Note: the PDK is modified. The flow below ran on IHP SG13G2 with a modified .lib file, in which the cells' delays, pin capacitances and power were randomly rescaled. The results are therefore not those of the original IHP SG13G2. The other PDK files (.lef, .gds, wire RC) are unchanged.

File: src/rtl/seq_detect_param_if.sv
// seq_detect_param_if: serial lane, pattern load and match result bundle for seq_detect_param
interface seq_detect_param_if #(
  parameter int PAT_W = 4,
  parameter int CNT_W = 8
);
  logic             w;
  logic             w_vld;
  logic             overlap;
  logic             pat_ld;
  logic [PAT_W-1:0] pat_in;
  logic             z;
  logic [CNT_W-1:0] match_cnt;
  modport master (output w, w_vld, overlap, pat_ld, pat_in, input z, match_cnt);
  modport slave (input w, w_vld, overlap, pat_ld, pat_in, output z, match_cnt);
endinterface

File: src/rtl/seq_detect_param.sv
// seq_detect_param: runtime-loadable serial pattern detector; SEQ_DET_CNT_EN builds the saturating match counter
module seq_detect_param #(
  parameter int               PAT_W   = 4,
  parameter logic [PAT_W-1:0] PAT_RST = 4'b1101,
  parameter int               CNT_W   = 8
) (
  input logic               clk,
  input logic               rst,
  seq_detect_param_if.slave bus
);
  localparam int FW = $clog2(PAT_W + 1);
  logic [PAT_W-1:0] pat, hist, h_nx;
  logic [FW-1:0]    fill, f_nx;
  logic             z, hit, acc;
  always_comb begin
    h_nx = PAT_W'({hist, bus.w});
    f_nx = (fill == FW'(PAT_W)) ? fill : fill + 1'b1;
    hit  = (f_nx == FW'(PAT_W)) && (h_nx == pat);
    acc  = bus.w_vld && !bus.pat_ld;
  end
  // fill gates out bits that arrived before a reset or pattern load
  always_ff @(posedge clk or negedge rst)
    if (!rst) begin
      pat  <= PAT_RST;
      hist <= '0;
      fill <= '0;
      z    <= 1'b0;
    end else if (bus.pat_ld) begin
      pat  <= bus.pat_in;
      hist <= '0;
      fill <= '0;
      z    <= 1'b0;
    end else if (bus.w_vld) begin
      z    <= hit;
      hist <= (hit && !bus.overlap) ? '0 : h_nx;
      fill <= (hit && !bus.overlap) ? '0 : f_nx;
    end
  assign bus.z = z;
`ifdef SEQ_DET_CNT_EN
  logic [CNT_W-1:0] cnt;
  always_ff @(posedge clk or negedge rst)
    if (!rst) cnt <= '0;
    else if (acc && hit && !(&cnt)) cnt <= cnt + 1'b1;
  assign bus.match_cnt = cnt;
`else
  logic unused_acc;
  assign unused_acc    = acc;
  assign bus.match_cnt = '0;
`endif
endmodule

File: src/flat_wrapper.sv
// flat-port wrapper written by rule: the top's interface ports become plain ports
module seq_detect_param_flat 
#(
  parameter int               PAT_W   = 4,
  parameter logic [PAT_W-1:0] PAT_RST = 4'b1101,
  parameter int               CNT_W   = 8
)
  (clk, rst, bus_w, bus_w_vld, bus_overlap, bus_pat_ld, bus_pat_in, bus_z, bus_match_cnt);
  seq_detect_param_if #(.PAT_W(PAT_W), .CNT_W(CNT_W)) bus_i ();
  input logic clk;
  input logic rst;
  input wire logic [$bits(bus_i.w)-1:0] bus_w;
  input wire logic [$bits(bus_i.w_vld)-1:0] bus_w_vld;
  input wire logic [$bits(bus_i.overlap)-1:0] bus_overlap;
  input wire logic [$bits(bus_i.pat_ld)-1:0] bus_pat_ld;
  input wire logic [$bits(bus_i.pat_in)-1:0] bus_pat_in;
  output wire logic [$bits(bus_i.z)-1:0] bus_z;
  output wire logic [$bits(bus_i.match_cnt)-1:0] bus_match_cnt;
  assign bus_i.w = bus_w;
  assign bus_i.w_vld = bus_w_vld;
  assign bus_i.overlap = bus_overlap;
  assign bus_i.pat_ld = bus_pat_ld;
  assign bus_i.pat_in = bus_pat_in;
  assign bus_z = bus_i.z;
  assign bus_match_cnt = bus_i.match_cnt;
  seq_detect_param #(.PAT_W(PAT_W), .PAT_RST(PAT_RST), .CNT_W(CNT_W)) u_core (.clk(clk), .rst(rst), .bus(bus_i));
endmodule
File: config.mk
export PLATFORM = ihp-sg13g2
export DESIGN_NAME = seq_detect_param_flat
export DESIGN_NICKNAME = d
export VERILOG_FILES = /design/src/rtl/seq_detect_param_if.sv /design/src/rtl/seq_detect_param.sv /design/src/flat_wrapper.sv
export SDC_FILE = /design/constraint.sdc
export NUM_CORES = 1
export LEC_CHECK = 0
export BUFFER_PORTS_ARGS = -buffer_cell sg13g2_buf_2
export CAP_MARGIN = 25
export CORE_AREA = 17 17 80 83
export CTS_CLUSTER_DIAMETER = 30
export CTS_CLUSTER_SIZE = 5
export DETAILED_ROUTE_END_ITERATION = 10
export DIE_AREA = 0 0 97 100
export LIB_FILES = /design/modified/sg13g2_stdcell_typ_1p20V_25C.lib
export SLEW_MARGIN = 40
export SYNTH_ARGS = -nofsm -noshare
export SYNTH_HDL_FRONTEND = slang
export SYNTH_SLANG_ARGS = --single-unit
File: constraint.sdc
create_clock -name clk -period 1.35 [get_ports clk]
set_input_delay 0.135 -clock clk [delete_from_list [all_inputs] [get_ports clk]]
set_output_delay 0.135 -clock clk [all_outputs]
set_load 0.02 [all_outputs]
File: ihp-sg13g2_excerpts/config.mk
# Some lines of ihp-sg13g2/config.mk
# A value set with ?= is a default, which the design's own settings replace.
export DONT_USE_CELLS += \
sg13g2_lgcp_1 \
sg13g2_sighold \
sg13g2_slgcp_1 \
sg13g2_dfrbp_2
export IO_PLACER_V ?= Metal2
export IO_PLACER_H ?= Metal3
export CORE_MARGIN ?= 17.5
export PLACE_DENSITY ?= 0.65
export MIN_ROUTING_LAYER    ?= Metal2
export MAX_ROUTING_LAYER    ?= Metal5
File: ihp-sg13g2_excerpts/tech.lef
# Some lines of ihp-sg13g2/lef/sg13g2_tech.lef
LAYER Metal2
  TYPE ROUTING ;
  DIRECTION VERTICAL ;
  PITCH 0.48 ;
  WIDTH 0.20 ;
END Metal2
LAYER Metal3
  TYPE ROUTING ;
  DIRECTION HORIZONTAL ;
  PITCH 0.42 ;
  WIDTH 0.20 ;
END Metal3
LAYER Metal4
  TYPE ROUTING ;
  DIRECTION VERTICAL ;
  PITCH 0.48 ;
  WIDTH 0.20 ;
END Metal4
LAYER Metal5
  TYPE ROUTING ;
  DIRECTION HORIZONTAL ;
  PITCH 0.42 ;
  WIDTH 0.20 ;
END Metal5
# Some lines of ihp-sg13g2/lef/sg13g2_stdcell.lef
SITE CoreSite
  CLASS CORE ;
  SIZE 0.48 BY 3.78 ;
END CoreSite
File: ihp-sg13g2_excerpts/setRC.tcl
# Some lines of ihp-sg13g2/setRC.tcl
# Resistance in kohm and capacitance in pF, per um of wire. Final timing uses extracted values instead.
set_layer_rc -layer Metal2 -resistance 2.53519E-03 -capacitance 1.69121E-04
set_layer_rc -layer Metal3 -resistance 1.54329E-03 -capacitance 1.82832E-04
set_layer_rc -layer Metal4 -resistance 6.31424E-04 -capacitance 1.66454E-04
set_layer_rc -layer Metal5 -resistance 6.84051E-04 -capacitance 8.57431E-05
set_wire_rc -signal -resistance 2.07259E-03 -capacitance 1.73072E-04
set_wire_rc -clock -resistance 2.48603E-03 -capacitance 1.44812E-04
File: ihp-sg13g2_excerpts/modified/cells.lib
/* Modified .lib (not the original IHP SG13G2 values) */
/* An excerpt, not the whole library; the values are the modified ones that the flow read. Cells:
   for some kinds of gate, the type with the most instances after synthesis (run 1). Some cells of
   the worst setup path after layout (run 1) are included. Delay tables are given for some arcs of
   that path, cut to the rows and columns near its slews and loads. Where several tables fit an
   arc's edges, the slowest sets its delay; tables that set no delay on this path are left out.
   Further tables are examples, with their first few index points only. Everything else is left out.
   */
/* /design/modified/sg13g2_stdcell_typ_1p20V_25C.lib (modified) */
library (sg13g2_stdcell_typ_1p20V_25C) {
  delay_model : table_lookup;
  capacitive_load_unit (1,pf);
  leakage_power_unit : "1pW";
  time_unit : "1ns";
  voltage_unit : "1V";
  input_threshold_pct_fall : 50;
  input_threshold_pct_rise : 50;
  nom_voltage : 1.2;
  output_threshold_pct_fall : 50;
  output_threshold_pct_rise : 50;
  slew_lower_threshold_pct_fall : 20;
  slew_lower_threshold_pct_rise : 20;
  slew_upper_threshold_pct_fall : 80;
  slew_upper_threshold_pct_rise : 80;
  power_lut_template (POWER_7x7ds1) {
    variable_1 : input_transition_time;
    variable_2 : total_output_net_capacitance;
  }
  lu_table_template (TIMING_DELAY_7x7ds1) {
    variable_1 : input_net_transition;
    variable_2 : total_output_net_capacitance;
  }
  power_lut_template (passive_POWER_7x1ds1) {
    variable_1 : input_transition_time;
  }
  cell (sg13g2_a21o_1) {
    area : 12.7008;
    cell_leakage_power : 197.87;
    pin (X) {
      direction : "output";
      function : "((A1*A2)+B1)";
      max_capacitance : 0.3;
    }
    pin (A1) {
      direction : "input";
      capacitance : 0.00236429;
      rise_capacitance : 0.00235768;
      fall_capacitance : 0.00237092;
    }
    pin (A2) {
      direction : "input";
      capacitance : 0.00244239;
      rise_capacitance : 0.00248071;
      fall_capacitance : 0.00240405;
    }
    pin (B1) {
      direction : "input";
      capacitance : 0.00228952;
      rise_capacitance : 0.00234549;
      fall_capacitance : 0.00223356;
    }
  }
  cell (sg13g2_a21oi_2) {
    area : 14.5152;
    pin (Y) {
      direction : "output";
      function : "!((A1*A2)+B1)";
      max_capacitance : 0.6;
      timing () {
        related_pin : "A1";
        timing_sense : negative_unate;
        timing_type : combinational;
        cell_fall (TIMING_DELAY_7x7ds1) {
          index_1 ("0.174, 0.3294, 0.6408");
          index_2 ("0.001, 0.0468, 0.078");
          values ( \
            "0.116965, 0.308109, 0.40726", \
            "0.150725, 0.392757, 0.508293", \
            "0.197784, 0.518894, 0.664752" \
          );
        }
      }
    }
    pin (A1) {
      direction : "input";
      capacitance : 0.00505734;
      rise_capacitance : 0.00500956;
      fall_capacitance : 0.00510513;
    }
    pin (A2) {
      direction : "input";
      capacitance : 0.00528984;
      rise_capacitance : 0.00536908;
      fall_capacitance : 0.0052106;
    }
    pin (B1) {
      direction : "input";
      capacitance : 0.0049069;
      rise_capacitance : 0.00503004;
      fall_capacitance : 0.00478375;
    }
  }
  cell (sg13g2_a22oi_1) {
    area : 10.8486;
    pin (Y) {
      direction : "output";
      function : "!((A1*A2)+(B1*B2))";
      max_capacitance : 0.3;
      timing () {
        related_pin : "B1";
        timing_sense : negative_unate;
        timing_type : combinational;
        when : "(A1 * !A2)";
        cell_fall (TIMING_DELAY_7x7ds1) {
          index_1 ("0.0186, 0.0966");
          index_2 ("0.001, 0.0234");
          values ( \
            "0.0569698, 0.192158", \
            "0.0943572, 0.246174" \
          );
        }
      }
    }
    pin (A1) {
      direction : "input";
      capacitance : 0.00270014;
      rise_capacitance : 0.0026801;
      fall_capacitance : 0.00272019;
    }
    pin (A2) {
      direction : "input";
      capacitance : 0.00269325;
      rise_capacitance : 0.00273794;
      fall_capacitance : 0.00264857;
    }
    pin (B1) {
      direction : "input";
      capacitance : 0.00264295;
      rise_capacitance : 0.00276229;
      fall_capacitance : 0.00252361;
    }
    pin (B2) {
      direction : "input";
      capacitance : 0.00262339;
      rise_capacitance : 0.00267855;
      fall_capacitance : 0.00256824;
    }
  }
  cell (sg13g2_buf_1) {
    area : 7.2576;
    cell_leakage_power : 215.118;
    pin (X) {
      direction : "output";
      function : "A";
      max_capacitance : 0.3;
      timing () {
        related_pin : "A";
        timing_sense : positive_unate;
        timing_type : combinational;
        cell_rise (TIMING_DELAY_7x7ds1) {
          index_1 ("0.0186, 0.0966, 0.174");
          index_2 ("0.001, 0.0234, 0.039");
          values ( \
            "0.0516889, 0.119928, 0.165247", \
            "0.0862933, 0.155197, 0.20059", \
            "0.10794, 0.17761, 0.222917" \
          );
        }
      }
      internal_power () {
        related_pin : "A";
        rise_power (POWER_7x7ds1) {
          index_1 ("0.0186, 0.0966, 0.174");
          index_2 ("0.001, 0.0234, 0.039");
          values ( \
            "0.00662873, 0.00710433, 0.00709211", \
            "0.00631394, 0.00670377, 0.00679286", \
            "0.00635801, 0.00664398, 0.00665398" \
          );
        }
      }
    }
    pin (A) {
      direction : "input";
      capacitance : 0.00233129;
      rise_capacitance : 0.00236151;
      fall_capacitance : 0.00230107;
    }
  }
  cell (sg13g2_dfrbpq_1) {
    area : 48.9888;
    cell_leakage_power : 1056.77;
    pin (Q) {
      direction : "output";
      function : "IQ";
      max_capacitance : 0.3;
      timing () {
        related_pin : "CLK";
        timing_sense : non_unate;
        timing_type : rising_edge;
        cell_rise (TIMING_DELAY_7x7ds1) {
          index_1 ("0.0186, 0.0966");
          index_2 ("0.001, 0.0234");
          values ( \
            "0.200079, 0.283592", \
            "0.24817, 0.332419" \
          );
        }
      }
    }
    pin (CLK) {
      direction : "input";
      capacitance : 0.00293586;
      rise_capacitance : 0.00314751;
      fall_capacitance : 0.00268893;
      internal_power () {
        rise_power (passive_POWER_7x1ds1) {
          index_1 ("0.0186, 0.0966, 0.174");
          values ( \
            "0.013698, 0.013219, 0.0132518" \
          );
        }
      }
    }
    pin (D) {
      direction : "input";
      capacitance : 0.0015048;
      rise_capacitance : 0.0014941;
      fall_capacitance : 0.0015155;
    }
    pin (RESET_B) {
      direction : "input";
      capacitance : 0.00539186;
      rise_capacitance : 0.00540239;
      fall_capacitance : 0.00538308;
    }
    ff (IQ,IQN) {
      clear : "RESET_B'";
      clocked_on : "CLK";
      next_state : "D";
    }
  }
  cell (sg13g2_mux2_1) {
    area : 18.144;
    cell_leakage_power : 472.971;
    pin (X) {
      direction : "output";
      function : "(!S*A0)+(S*A1)";
      max_capacitance : 0.3;
      timing () {
        related_pin : "A0";
        timing_sense : positive_unate;
        timing_type : combinational;
        cell_rise (TIMING_DELAY_7x7ds1) {
          index_1 ("0.0186, 0.0966, 0.174");
          index_2 ("0.001, 0.0234, 0.039");
          values ( \
            "0.0715415, 0.135491, 0.175688", \
            "0.103701, 0.167952, 0.208236", \
            "0.125585, 0.190644, 0.231058" \
          );
        }
      }
    }
    pin (A0) {
      direction : "input";
      capacitance : 0.00361472;
      rise_capacitance : 0.00366991;
      fall_capacitance : 0.0035595;
    }
    pin (A1) {
      direction : "input";
      capacitance : 0.00374999;
      rise_capacitance : 0.00380497;
      fall_capacitance : 0.00369502;
    }
    pin (S) {
      direction : "input";
      capacitance : 0.0065654;
      rise_capacitance : 0.00662557;
      fall_capacitance : 0.00650524;
    }
  }
  cell (sg13g2_nand2b_1) {
    area : 9.072;
    cell_leakage_power : 149.197;
    pin (Y) {
      direction : "output";
      function : "!(!A_N*B)";
      max_capacitance : 0.3;
      timing () {
        related_pin : "A_N";
        timing_sense : positive_unate;
        timing_type : combinational;
        cell_rise (TIMING_DELAY_7x7ds1) {
          index_1 ("0.0186, 0.0966");
          index_2 ("0.001, 0.0234, 0.039");
          values ( \
            "0.0750095, 0.169291, 0.231961", \
            "0.123035, 0.218138, 0.281078" \
          );
        }
      }
    }
    pin (A_N) {
      direction : "input";
      capacitance : 0.00224218;
      rise_capacitance : 0.0022721;
      fall_capacitance : 0.00221226;
    }
    pin (B) {
      direction : "input";
      capacitance : 0.00302537;
      rise_capacitance : 0.00314371;
      fall_capacitance : 0.00290704;
    }
  }
  cell (sg13g2_nor2_1) {
    area : 7.2576;
    cell_leakage_power : 107.801;
    pin (Y) {
      direction : "output";
      function : "!(A+B)";
      max_capacitance : 0.3;
    }
    pin (A) {
      direction : "input";
      capacitance : 0.00380085;
      rise_capacitance : 0.00376523;
      fall_capacitance : 0.00383647;
    }
    pin (B) {
      direction : "input";
      capacitance : 0.00364882;
      rise_capacitance : 0.00374096;
      fall_capacitance : 0.00355668;
    }
  }
  cell (sg13g2_nor2b_1) {
    area : 9.072;
    pin (Y) {
      direction : "output";
      function : "!(A+!B_N)";
      max_capacitance : 0.3;
      timing () {
        related_pin : "B_N";
        timing_sense : positive_unate;
        timing_type : combinational;
        cell_rise (TIMING_DELAY_7x7ds1) {
          index_1 ("0.0186, 0.0966, 0.174");
          index_2 ("0.001, 0.0234");
          values ( \
            "0.0934578, 0.264159", \
            "0.137058, 0.308081", \
            "0.165086, 0.336344" \
          );
        }
      }
    }
    pin (A) {
      direction : "input";
      capacitance : 0.00365435;
      rise_capacitance : 0.00374673;
      fall_capacitance : 0.00356198;
    }
    pin (B_N) {
      direction : "input";
      capacitance : 0.00283241;
      rise_capacitance : 0.00287016;
      fall_capacitance : 0.00279467;
    }
  }
  cell (sg13g2_nor3_2) {
    area : 16.3296;
    pin (Y) {
      direction : "output";
      function : "!(A+B+C)";
      max_capacitance : 0.6;
      timing () {
        related_pin : "A";
        timing_sense : negative_unate;
        timing_type : combinational;
        cell_rise (TIMING_DELAY_7x7ds1) {
          index_1 ("0.174, 0.3294, 0.6408");
          index_2 ("0.001, 0.0468");
          values ( \
            "0.142708, 0.42069", \
            "0.167093, 0.471644", \
            "0.193863, 0.556624" \
          );
        }
      }
    }
    pin (A) {
      direction : "input";
      capacitance : 0.00719961;
      rise_capacitance : 0.00711739;
      fall_capacitance : 0.00728184;
    }
    pin (B) {
      direction : "input";
      capacitance : 0.00718975;
      rise_capacitance : 0.00718769;
      fall_capacitance : 0.0071918;
    }
    pin (C) {
      direction : "input";
      capacitance : 0.00696481;
      rise_capacitance : 0.00717894;
      fall_capacitance : 0.00675067;
    }
  }
  cell (sg13g2_o21ai_1) {
    area : 9.072;
    cell_leakage_power : 244.415;
    pin (Y) {
      direction : "output";
      function : "!((A1+A2)*B1)";
      max_capacitance : 0.3;
      timing () {
        related_pin : "A1";
        timing_sense : negative_unate;
        timing_type : combinational;
        cell_rise (TIMING_DELAY_7x7ds1) {
          index_1 ("0.0186, 0.0966, 0.174");
          index_2 ("0.001, 0.0234, 0.039");
          values ( \
            "0.0835519, 0.279534, 0.41373", \
            "0.119185, 0.32004, 0.45459", \
            "0.142355, 0.354706, 0.489749" \
          );
        }
      }
    }
    pin (A1) {
      direction : "input";
      capacitance : 0.00313554;
      rise_capacitance : 0.00322169;
      fall_capacitance : 0.0030494;
    }
    pin (A2) {
      direction : "input";
      capacitance : 0.00310676;
      rise_capacitance : 0.00328061;
      fall_capacitance : 0.0029329;
    }
    pin (B1) {
      direction : "input";
      capacitance : 0.00298496;
      rise_capacitance : 0.00306865;
      fall_capacitance : 0.00290127;
    }
  }
  cell (sg13g2_tielo) {
    area : 7.2576;
    cell_leakage_power : 67.1037;
    pin (L_LO) {
      direction : "output";
      function : "0";
    }
  }
  cell (sg13g2_xor2_1) {
    area : 14.5152;
    cell_leakage_power : 438.016;
    pin (X) {
      direction : "output";
      function : "(A^B)";
      max_capacitance : 0.3;
      timing () {
        related_pin : "A";
        timing_sense : non_unate;
        timing_type : combinational;
        cell_rise (TIMING_DELAY_7x7ds1) {
          index_1 ("0.0186, 0.0966, 0.174");
          index_2 ("0.001, 0.0234");
          values ( \
            "0.0845657, 0.27456", \
            "0.125769, 0.322224", \
            "0.150984, 0.362347" \
          );
        }
      }
      internal_power () {
        related_pin : "B";
        rise_power (POWER_7x7ds1) {
          index_1 ("0.0186, 0.0966, 0.174");
          index_2 ("0.001, 0.0234");
          values ( \
            "0.00660518, 0.00621598", \
            "0.00595742, 0.00590582", \
            "0.00581274, 0.00583243" \
          );
        }
      }
    }
    pin (A) {
      direction : "input";
      capacitance : 0.00568782;
      rise_capacitance : 0.00575551;
      fall_capacitance : 0.00562011;
    }
    pin (B) {
      direction : "input";
      capacitance : 0.00508425;
      rise_capacitance : 0.0051646;
      fall_capacitance : 0.00500391;
    }
  }
}
# results with the modified .lib
Yosys cells after proc, flatten, opt, wreduce, memory -nomap -nowiden
Cells that the tools add are included.

word-level totals
  register bits = 11
  input bits = 10
  output and inout bits = 9
  word-level logic and storage cells = 21

operators by class
  add/sub/neg operators = 1
  eq/ne operators = 3
  multiplexer cells = 9
  reductions and logical operators = 4

operators with widths
  operator                                                        number
  3-bit two-way mux                                               7
  3-bit == test (second input constant)                           2
  4-bit == test                                                   1
  3-bit by 1-bit adder with 3-bit output (second input constant)  1
  1-bit logical AND                                               2
  1-bit two-way mux                                               2
  2-bit nonzero test                                              1
  1-bit zero test                                                 1

Logic depth before layout (Yosys ltp)
Gate-level depths: netlist (run 1).

  depth in word-level cells = 8
  mapped depth = 4
  depth with buffers taken out = 4

Least setup slack after synthesis (run 1)
Ideal clock, no wire load.

  kind = register to register
  from = register u_core.fill[1]
  to = register u_core.fill[2]
  setup time = 0.176 ns
  arrival time = 0.886 ns
  required time = 1.174 ns
  path slack = 0.288 ns
  stages on the path, launching flop included = 5
  path buffers = 0
  period minus slack after synthesis = 1.062 ns
  cell sequence = dfrbpq_1 nor2b_1 a22oi_1 nor3_2 a21oi_2

between the ends
  cells in the longest elaborated chain, start to end = 8
  elaborated cells on any way between the ends = 9
  classes of those cells = add/sub: 1; eq/ne: 2; mux: 4; reduce/logical: 2

ends and longest elaborated chain
  element                                                                  line                    source
  start, declared                                                          seq_detect_param.sv:13  logic [FW-1:0] fill, f_nx;
  start signal, assigned                                                   seq_detect_param.sv:36  fill <= (hit && !bus.overlap) ? '0 : f_nx;
  3-bit by 1-bit adder with 3-bit output or 3-bit == test (tied branches)  seq_detect_param.sv:17  f_nx = (fill == FW'(PAT_W)) ? fill : fill + 1'b1;
  3-bit two-way mux (*)                                                    seq_detect_param.sv:17
  3-bit == test                                                            seq_detect_param.sv:18  hit = (f_nx == FW'(PAT_W)) && (h_nx == pat);
  1-bit logical AND                                                        seq_detect_param.sv:18
  1-bit logical AND                                                        seq_detect_param.sv:36
  3-bit two-way mux (*)                                                    seq_detect_param.sv:36
  3-bit two-way mux (*)                                                    seq_detect_param.sv:33  end else if (bus.w_vld) begin
  3-bit two-way mux (*)                                                    seq_detect_param.sv:28  end else if (bus.pat_ld) begin

Mark *: on every way between the ends. The rest lies on a longest branch, timed or not. The select of a mux whose other input is x is not followed.
A chain may end at the register's enable or synchronous reset.

Worst setup path after layout (run 1)
Same ends and word-level chain as after synthesis.

The excerpt's cells in the synthesized netlist (run 1)
cells by type
  cell type                     number  area of all instances (sq um)
  dfrbpq_1                      11      538.9
  buf_1                         10      72.6
  nand2b_1                      6       54.4
  nor2_1                        6       43.5
  xor2_1                        4       58.1
  a21o_1                        4       50.8
  o21ai_1                       3       27.2
  nor2b_1                       2       18.1
  mux2_1                        1       18.1
  nor3_2                        1       16.3
  a21oi_2                       1       14.5
  a22oi_1                       1       10.8
  tielo                         1       7.3
  types not in the excerpt (8)  20      196.0
  all cells                     71      1,126.7

Slew, load and delay along the final worst setup path (run 1)
Loads are pin plus wire capacitance. Wire resistance can move a delay away from a plain table lookup.

launch
  kind = register to register
  clock arrival at the launching flip-flop = 0.1765 ns

arc by arc
  cell type  pins      edges         wire delay to the input (ns)  input transition (ns)  fanout  output load (pF)  arc delay (ns)
  dfrbpq_1   CLK to Q  rise to rise  0.0000                        0.0711                 5       0.0220            0.3113
  nor2b_1    B_N to Y  rise to rise  0.0001                        0.1235                 1       0.0031            0.1625
  a22oi_1    B1 to Y   rise to fall  0.0000                        0.0758                 2       0.0145            0.1734
  nor3_2     A to Y    fall to rise  0.0001                        0.1744                 4       0.0208            0.2628
  a21oi_2    A1 to Y   rise to fall  0.0002                        0.2153                 1       0.0020            0.1303

end of the path
  arrival time = 1.2173 ns
  required time = 1.3662 ns
  path slack = 0.1489 ns

# results with the modified .lib
==> summary.log, run 1 <==
qor: sta.maxSlewViolCount 0
qor: route.route.detailed.drc 0
qor: power.sequential_cell_fraction_of_total_power 0.735
qor: die.ios 19
qor: final_layout.fill_cell_count 251
qor: die.placementRows 16
qor: placement.placement.io_buffers 10
qor: final_layout.number_of_nets_at_the_end_of_the_flow 97
qor: final_layout.antenna_cells 0
qor: route.drt_first_iter_violations 25
qor: clocking.ctsHtreeMaxLevel 1
qor: clocking.cts_resized 0
qor: sta.highest_attainable_clock_frequency 833 MHz
qor: sta.transition_at_the_pin_with_the_smallest_max_transition_slack 0.256 ns
qor: power.worst_ir_drop_vdd 2910 uV
qor: logic_synthesis.syn_avg_cell_area 15.9 um2
qor: die.initial_utilization 0.299
qor: final_layout.syn2layout_area_growth 11.6%
qor: clocking.cts_buf_count 3
qor: sta.worst_case_headroom_to_the_max_slew_limit 0.898
qor: route.firstDrtPassIters 4
qor: clocking.post-cts-setup-buffer-count 0
qor: route.detail_route.wirelength 1.93 mm
qor: die.die-width 97 um
qor: setup_path.critical_path.endpoint_type flip-flop
qor: logic_synthesis.yosys_register_bits 11
qor: final_layout.layout-drive-gt1-share 0.209
qor: die.dieArea 9700 um2
qor: clocking.clk-insertion-delay-late 0.18 ns
qor: route.post_route_ant_nets 0
qor: setup_path.worst-endpoint-required 1.37 ns
qor: route.route.vias.total 474
qor: placement.placed_area 1220 um2
qor: sta.timing.clock.skew 0.00218 ns
qor: global_routing.vias_in_the_first_global_route 535
qor: setup_path.timing.setup.critical_path_class flip-flop to flip-flop
qor: power.cellLeakagePower 196 nW
qor: setup_path.crit_arrival 1.22 ns
qor: sta.grt_setup_unrepaired no
qor: setup_path.reg2reg_setup_slack 0.15 ns
qor: min_path.worst_hold_path_type input port to flip-flop
qor: sta.fanout_violations 0
qor: logic_synthesis.ys.warnings.count 1
qor: clocking.worst_setup_hold_path_clk_slew 0.07 ns
qor: clocking.postCtsHoldBufs 0
qor: power.p_clk_frac 0.161
qor: power.p_int 0.658 mW
qor: clocking.cts_tree done
qor: global_routing.first_pass_grt_wire_length 3.12 mm
qor: die.dieHeight 100 um
qor: clocking.clkSinkCount 11
qor: placement.dp.final_hpwl 1.56 mm
qor: job.maxCapViolations 0
qor: status.status finished clean
qor: logic_synthesis.ys_types 21
qor: sta.report.final.hold_viol_count 0
qor: global_routing.grt_overflow 0
qor: setup_path.critPathLaunchType flip-flop
qor: sta.finalCriticalPeriod 1.20 ns
qor: sta.final.period_utilization 0.890
qor: setup_path.critPathMaxFanout 5
qor: final_layout.multi_input_area 508 um2
qor: sta.setup_failing_eps_final 0
qor: global_routing.globalRouteTotalUtil 0.0304
qor: placement.placer_congestion_estimate 0.492
qor: global_routing.number_of_antenna_violations_at_the_first_check_in_global_routing 0
qor: power.p_per_area 625 nW/um2
qor: final_layout.ff_latch_area 539 um2
qor: logic_synthesis.netlist_area 1130 um2
qor: clocking.ctsRootBufferMaster sg13g2_buf_2
qor: route.wire_per_inst 22.4 um
qor: power.net_sw_frac 0.163
qor: logic_synthesis.synth_seq_area_share 0.478
qor: sta.totalNegativeSetupSlack 0 ns
qor: final_layout.finish.instance_area 1260 um2
qor: logic_synthesis.instance_count_of_the_mapped_netlist 71
qor: route.vias_per_cell 5.51
qor: power.combinationalPowerShare 0.104
qor: die.tapcell.inserted 0
qor: die.fp.coreArea 3770 um2
qor: clocking.clock_tree.buffer_depth 2
qor: power.netSwitchingPower 0.128 mW
qor: global_routing.maximum_number_of_pins_on_one_net_before_global_route_repair 9
## path summary, 6_finish.rpt
| check | start | end | cells past startpoint |
|---|---|---|---|
| worst max-delay path | u_core.fill[1] | u_core.fill[2] | 4 |
| worst min-delay path | bus_pat_in[2] | u_core.pat[2] | 2 |
| worst max register to register | u_core.fill[1] | u_core.fill[2] | 4 |
| worst min register to register | u_core.pat[1] | u_core.pat[1] | 1 |
| max in group asynchronous | rst | u_core.hist[0] | 2 |
| min in group asynchronous | rst | u_core.fill[1] | 1 |
## per-stage QoR
| step | worst slack (ns) | util | power, mW | std cells | hold slack (ns) |
|---|---|---|---|---|---|
| floorplan | 0.288 | - | 0.646 | 78 | 0.238 |
| global placement | 0.237 | 0.325 | 0.666 | 82 | 0.304 |
| detailed placement | 0.182 | 0.325 | 0.668 | 82 | 0.314 |
| global route | 0.0506 | 0.333 | 0.808 | 86 | 0.112 |
| CTS | 0.160 | 0.333 | 0.788 | 86 | 0.113 |
| finish | 0.149 | 0.333 | 0.786 | 86 | 0.115 |
## cell type report
class,count,area share
Clock buffer,3,0.0216
Clock inverter,1,0.00433
Multi-Input combinational cell,49,0.404
Sequential cell,11,0.429
Tie cell,8,0.0462
Timing Repair Buffer,14,0.0952
## cell usage in the layout, fill, tap and decap left out, drive strengths merged, types with 2 or more instances in the layout
master and count:
nor2b 3, a21oi 5, nand2 6, nor2 6, a21o 4, nand2b 6, xor2 4, tielo 8
xnor2 2, dfrbpq 11, nor3 2, nand3 5, buf 17, o21ai 3
## critical path: stages, from the launching register on
cell and delay [ns]:
sg13g2_dfrbpq_1 0.31, sg13g2_nor2b_1 0.16, sg13g2_a22oi_1 0.17, sg13g2_nor3_2 0.26
sg13g2_a21oi_2 0.13
## synth_stat cells
library cell     number  area (um2)
sg13g2_nand3_1        5        45.4
sg13g2_a21o_1         4        50.8
sg13g2_a21oi_2        1        14.5
sg13g2_dfrbpq_1      11         539
sg13g2_mux2_1         1        18.1
sg13g2_buf_1         10        72.6
sg13g2_a21oi_1        4        36.3
sg13g2_nand3b_1       1        12.7
sg13g2_nor2b_1        2        18.1
sg13g2_nor3_2         1        16.3
sg13g2_nand2b_1       6        54.4
sg13g2_nand2_1        4        29.0
sg13g2_o21ai_1        3        27.2
sg13g2_nor2_1         6        43.5
sg13g2_nand2_2        2        21.8
sg13g2_tielo          1        7.26
sg13g2_xor2_1         4        58.1
sg13g2_nor2b_2        1        12.7
sg13g2_a22oi_1        1        10.8
sg13g2_nor3_1         1        9.07
sg13g2_xnor2_1        2        29.0
## power by group through the flow
stage	logic [mW]	registers (mW)	clock network (mW)
detailed placement	0.0802	0.588	0
CTS	0.0805	0.577	0.130
finish	0.0814	0.578	0.127
global route	0.0903	0.578	0.139
floorplan	0.0607	0.585	0
global placement	0.0782	0.588	0
## logic make-up after synthesis
family,after synthesis,synth area share
compound gates,13,0.124
xor+xnor,6,0.0773
buf+inv,10,0.0644
flops,11,0.478
mux,1,0.0161
other cells,1,0.00644
simple gates,29,0.234
## flip-flops by register name, indices dropped and copies added (netlist names)
name / count
u_core.bus.z: 1
u_core.fill: 3
u_core.hist: 3
u_core.pat: 4
## metal layers
layer	vias to the layer above	wire length, um	share of wire	global-route usage
Metal1	259	-	-	-
Metal2	211	885	0.46	0.0629
Metal3	4	1030	0.53	0.0589
Metal4	0	16	0.0083	0
Metal5	-	0	0	0
Note: power is estimated with default switching activity, not from simulation.
==> run 2: changes to the inputs <==
--- a/config.mk
+++ b/config.mk
@@ -5,6 +5,7 @@
 export SDC_FILE = /design/constraint.sdc
 export NUM_CORES = 1
 export LEC_CHECK = 0
+export ABC_AREA = 1
 export BUFFER_PORTS_ARGS = -buffer_cell sg13g2_buf_2
 export CAP_MARGIN = 25
 export CORE_AREA = 17 17 80 83
# results with the modified .lib
==> summary.log, run 2 <==
qor: logic_synthesis.yosys_register_bits 11 [unchanged]
qor: logic_synthesis.netlist_area 1040 um2 [-7.7%]
qor: setup_path.timing.setup.critical_path_class flip-flop to flip-flop
qor: placement.dp.final_hpwl 1.30 mm [-16%]
qor: final_layout.fill_cell_count 261 [+4.0%]
qor: logic_synthesis.syn_avg_cell_area 14.9 um2 [-6.4%]
qor: placement.placer_congestion_estimate 0.507 [+3.0%]
qor: final_layout.largest-register u_core.pat
qor: global_routing.number_of_antenna_violations_at_the_first_check_in_global_routing 0 [unchanged]
qor: sta.finalCriticalPeriod 1.27 ns [+0.0736 ns]
qor: die.initial_utilization 0.275 [-0.0231]
qor: route.drt_first_iter_violations 35 [+40%]
qor: final_layout.leading_cell_types_in_the_layout_fill_and_taps_excluded sg13g2_nand2_1 (19), sg13g2_buf_2 (14), sg13g2_tielo (8)
qor: clocking.cts_buf_count 3 [unchanged]
qor: logic_synthesis.synth_largest_type_area_fraction 0.518 [+0.0400]
qor: clocking.clock_tree.buffer_depth 2 [unchanged]
qor: logic_synthesis.synthDominantAreaCellType sg13g2_dfrbpq_1
qor: placement.placement.io_buffers 10 [unchanged]
qor: sta.highest_attainable_clock_frequency 784 MHz [-5.8%]
qor: die.dieArea 9700 um2 [unchanged]
qor: power.cellLeakagePower 199 nW [+1.8%]
qor: final_layout.layout.cells.non_filler 88 [+2.3%]
qor: setup_path.cp_common_cell sg13g2_nand2_1
qor: power.p_per_area 677 nW/um2 [+8.4%]
qor: sta.final_critical_path_setup_slack 0.0752 ns [-0.0736 ns]
qor: final_layout.layout_top_registers u_core.pat x4, u_core.fill x3, u_core.hist x3
qor: setup_path.max_stage_delay 0.29 ns [-0.02 ns]
qor: setup_path.endpoint u_core.hist[1]
qor: logic_synthesis.postSynth.topFlopCell sg13g2_dfrbpq_1
qor: setup_path.crit-reg2reg-capture u_core.hist[1]
qor: sta.final.period_utilization 0.944 [+0.0545]
qor: global_routing.grt_overflow 0 [unchanged]
qor: logic_synthesis.instance_count_of_the_mapped_netlist 70 [-1.4%]
qor: power.worst_ir_drop_vdd 4890 uV [+68%]
qor: final_layout.largest_reg_flops 4 [unchanged]
qor: sta.setup_failing_eps_final 0 [unchanged]
qor: sta.worst_case_headroom_to_the_max_slew_limit 0.879 [-0.0193]
qor: sta.report.final.hold_viol_count 0 [unchanged]
qor: clocking.worst_setup_hold_path_clk_slew 0.07 ns [about the same]
qor: sta.transition_at_the_pin_with_the_smallest_max_transition_slack 0.304 ns [+0.0483 ns]
qor: sta.maxSlewViolCount 0 [unchanged]
qor: sta.grt_setup_unrepaired yes
qor: setup_path.critical_path.endpoint_type flip-flop
qor: final_layout.syn2layout_area_growth 15.9%
qor: setup_path.critPathLaunchType flip-flop
qor: logic_synthesis.synthTopCellsByArea sg13g2_dfrbpq_1 (52%), sg13g2_nand2_1 (14%), sg13g2_nand3_1 (6.1%)
qor: logic_synthesis.ys.warnings.count 1 [unchanged]
qor: die.placementRows 16 [unchanged]
qor: die.die-width 97 um [unchanged]
qor: clocking.ctsRootBufferMaster sg13g2_buf_2
qor: placement.placed_area 1140 um2 [-6.5%]
qor: final_layout.final_core_utilization 0.319 [-0.0139]
qor: global_routing.first_pass_grt_wire_length 2.77 mm [-11%]
qor: route.post_route_ant_nets 0 [unchanged]
qor: job.maxCapViolations 0 [unchanged]
qor: final_layout.layout-drive-gt1-share 0.261 [+0.0521]
qor: clocking.ctsHtreeMaxLevel 1 [unchanged]
qor: final_layout.antenna_cells 0 [unchanged]
qor: route.route.vias.total 443 [-6.5%]
qor: setup_path.critPathMaxFanout 5 [unchanged]
qor: logic_synthesis.synth_seq_area_share 0.518 [+0.0400]
qor: logic_synthesis.yosys-top-cells-count sg13g2_nand2_1 (20), sg13g2_dfrbpq_1 (11), sg13g2_buf_1 (8), sg13g2_nand3_1 (7), sg13g2_o21ai_1 (6)
qor: setup_path.critical-path-slowest-cell sg13g2_dfrbpq_2
qor: setup_path.regToRegStartpoint u_core.fill[0]
qor: setup_path.timing.reg2reg.worst_path_depth 8 [+4]
qor: sta.timing.clock.skew 0.00246 ns [+0.000279 ns]
qor: min_path.worst_hold_path_type input port to flip-flop
qor: route.wire_per_inst 19.1 um [-15%]
qor: setup_path.reg2reg_setup_slack 0.08 ns [-0.07 ns]
qor: sta.fanout_violations 0 [unchanged]
qor: global_routing.vias_in_the_first_global_route 482 [-9.9%]
qor: route.route.detailed.drc 0 [unchanged]
qor: placement.place_inst 82 [unchanged]
qor: die.ios 19 [unchanged]
qor: route.detail_route.wirelength 1.68 mm [-13%]
qor: route.firstDrtPassIters 4 [unchanged]
qor: final_layout.number_of_nets_at_the_end_of_the_flow 99 [+2.1%]
qor: status.status finished clean
qor: die.tapcell.inserted 0 [unchanged]
qor: setup_path.timing.critical_path.cells nand2_1 > nand2_1 > nand2_1 > nor2_2 > nand3_1 > buf_2 > nand3_1 > nand2_1
qor: global_routing.globalRouteTotalUtil 0.0269 [-0.00357]
qor: global_routing.maximum_number_of_pins_on_one_net_before_global_route_repair 9 [unchanged]
qor: final_layout.finish.instance_area 1200 um2 [-4.2%]
qor: clocking.clkSinkCount 11 [unchanged]
qor: clocking.cts_tree done
qor: clocking.clk-insertion-delay-late 0.17 ns [about the same]
qor: die.dieHeight 100 um [unchanged]
qor: logic_synthesis.ys_types 14 [-33%]
qor: setup_path.worst-endpoint-required 1.37 ns [about the same]
qor: final_layout.layout_commonest_cell sg13g2_nand2_1
qor: die.fp.coreArea 3770 um2 [unchanged]
qor: power.power 0.816 mW [+3.9%]
qor: placement.placement.setup.worst_slack 0.00705 ns [-0.175 ns]
qor: logic_synthesis.post-synth-top-count-cell sg13g2_nand2_1
qor: setup_path.timing.critical_path.from u_core.fill[0]
qor: route.vias_per_cell 5.03 [-8.7%]
qor: setup_path.crit_arrival 1.30 ns [+0.08 ns]
==> run 2: cell types whose count changed after synthesis, sizes merged <==
cell	previous run	this run
a21o	4	0
a21oi	5	0
a22oi	1	0
buf	10	8
inv	0	6
nand2	6	21
nand2b	6	0
nand3	5	7
nand3b	1	0
nor2	6	4
nor2b	3	0
nor3	2	0
o21ai	3	6
xor2	4	3
==> run 2: worst min path at each step <==
stage | from | to | slack [ns] | cells after the start
2_1_floorplan | bus_pat_in[0] | u_core.pat[0] | 0.24 | 1
3_3_place_gp | bus_pat_in[0] | u_core.pat[0] | 0.31 | 2
3_5_place_dp | bus_pat_in[3] | u_core.pat[3] | 0.31 | 2
4_1_cts | bus_pat_in[3] | u_core.pat[3] | 0.12 | 2
5_1_grt | bus_pat_in[0] | u_core.pat[0] | 0.12 | 2
6_report | bus_pat_in[2] | u_core.pat[2] | 0.12 | 2
==> run 2: area by class of cell <==
class | instances | area, um2 | area share
Tie cell | 8 | 58.1 | 0.0482
Multi-Input combinational cell | 44 | 405 | 0.336
Sequential cell | 11 | 546 | 0.453
Clock inverter | 1 | 5.44 | 0.00452
Inverter | 6 | 34.5 | 0.0286
Clock buffer | 3 | 27.2 | 0.0226
Timing Repair Buffer | 15 | 129 | 0.107
==> run 2: metal layers <==
layer   GRT usage  vias to the layer above  wire length (um)
Metal1          -                      248                 -
Metal2     0.0559                      191               762
Metal3     0.0517                        4               906
Metal4          0                        0                11
Metal5          0                        -                 0
==> run 2: report_power, final <==
part	total (mW)	internal, mW	switching [mW]
sequential	0.602	0.586	0.0162
clock	0.122	0.0538	0.0683
combinational	0.0913	0.0401	0.0512
total	0.816	0.680	0.136
==> run 2: stage by stage <==
stage,setup TNS [ns],hold WS [ns]
global placement,0,0.307
global route,-0.168,0.120
floorplan,0,0.243
CTS,0,0.116
detailed placement,0,0.310
finish,0,0.119
==> run 2: kinds of logic (layout without fill, tap and decap cells) <==
group / Yosys count / after routing / share of synthesized area
DFF: 11 / 11 / 0.518
AOI/OAI and AO/OA: 6 / 6 / 0.0524
and+or+nand+nor: 32 / 32 / 0.246
other: 1 / 8 / 0.00698
xor gates and xnor gates: 5 / 5 / 0.0698
muxes: 1 / 1 / 0.0175
buffers and inverters: 14 / 25 / 0.0890
==> run 2: worst max-delay path: cells and delay by family (launching register included) <==
| kind | cells | cell delay [ns] |
|---|---|---|
| AND/OR/NAND/NOR | 7 | 0.70 |
| flip-flops | 1 | 0.29 |
| buffers and inverters | 1 | 0.13 |
==> run 2: timing repair <==
item,in CTS,in global routing
pin swaps,1,4
hold buffers,0,0
setup endpoints to repair,2,4
setup buffers,1,1
resized for setup,0,5
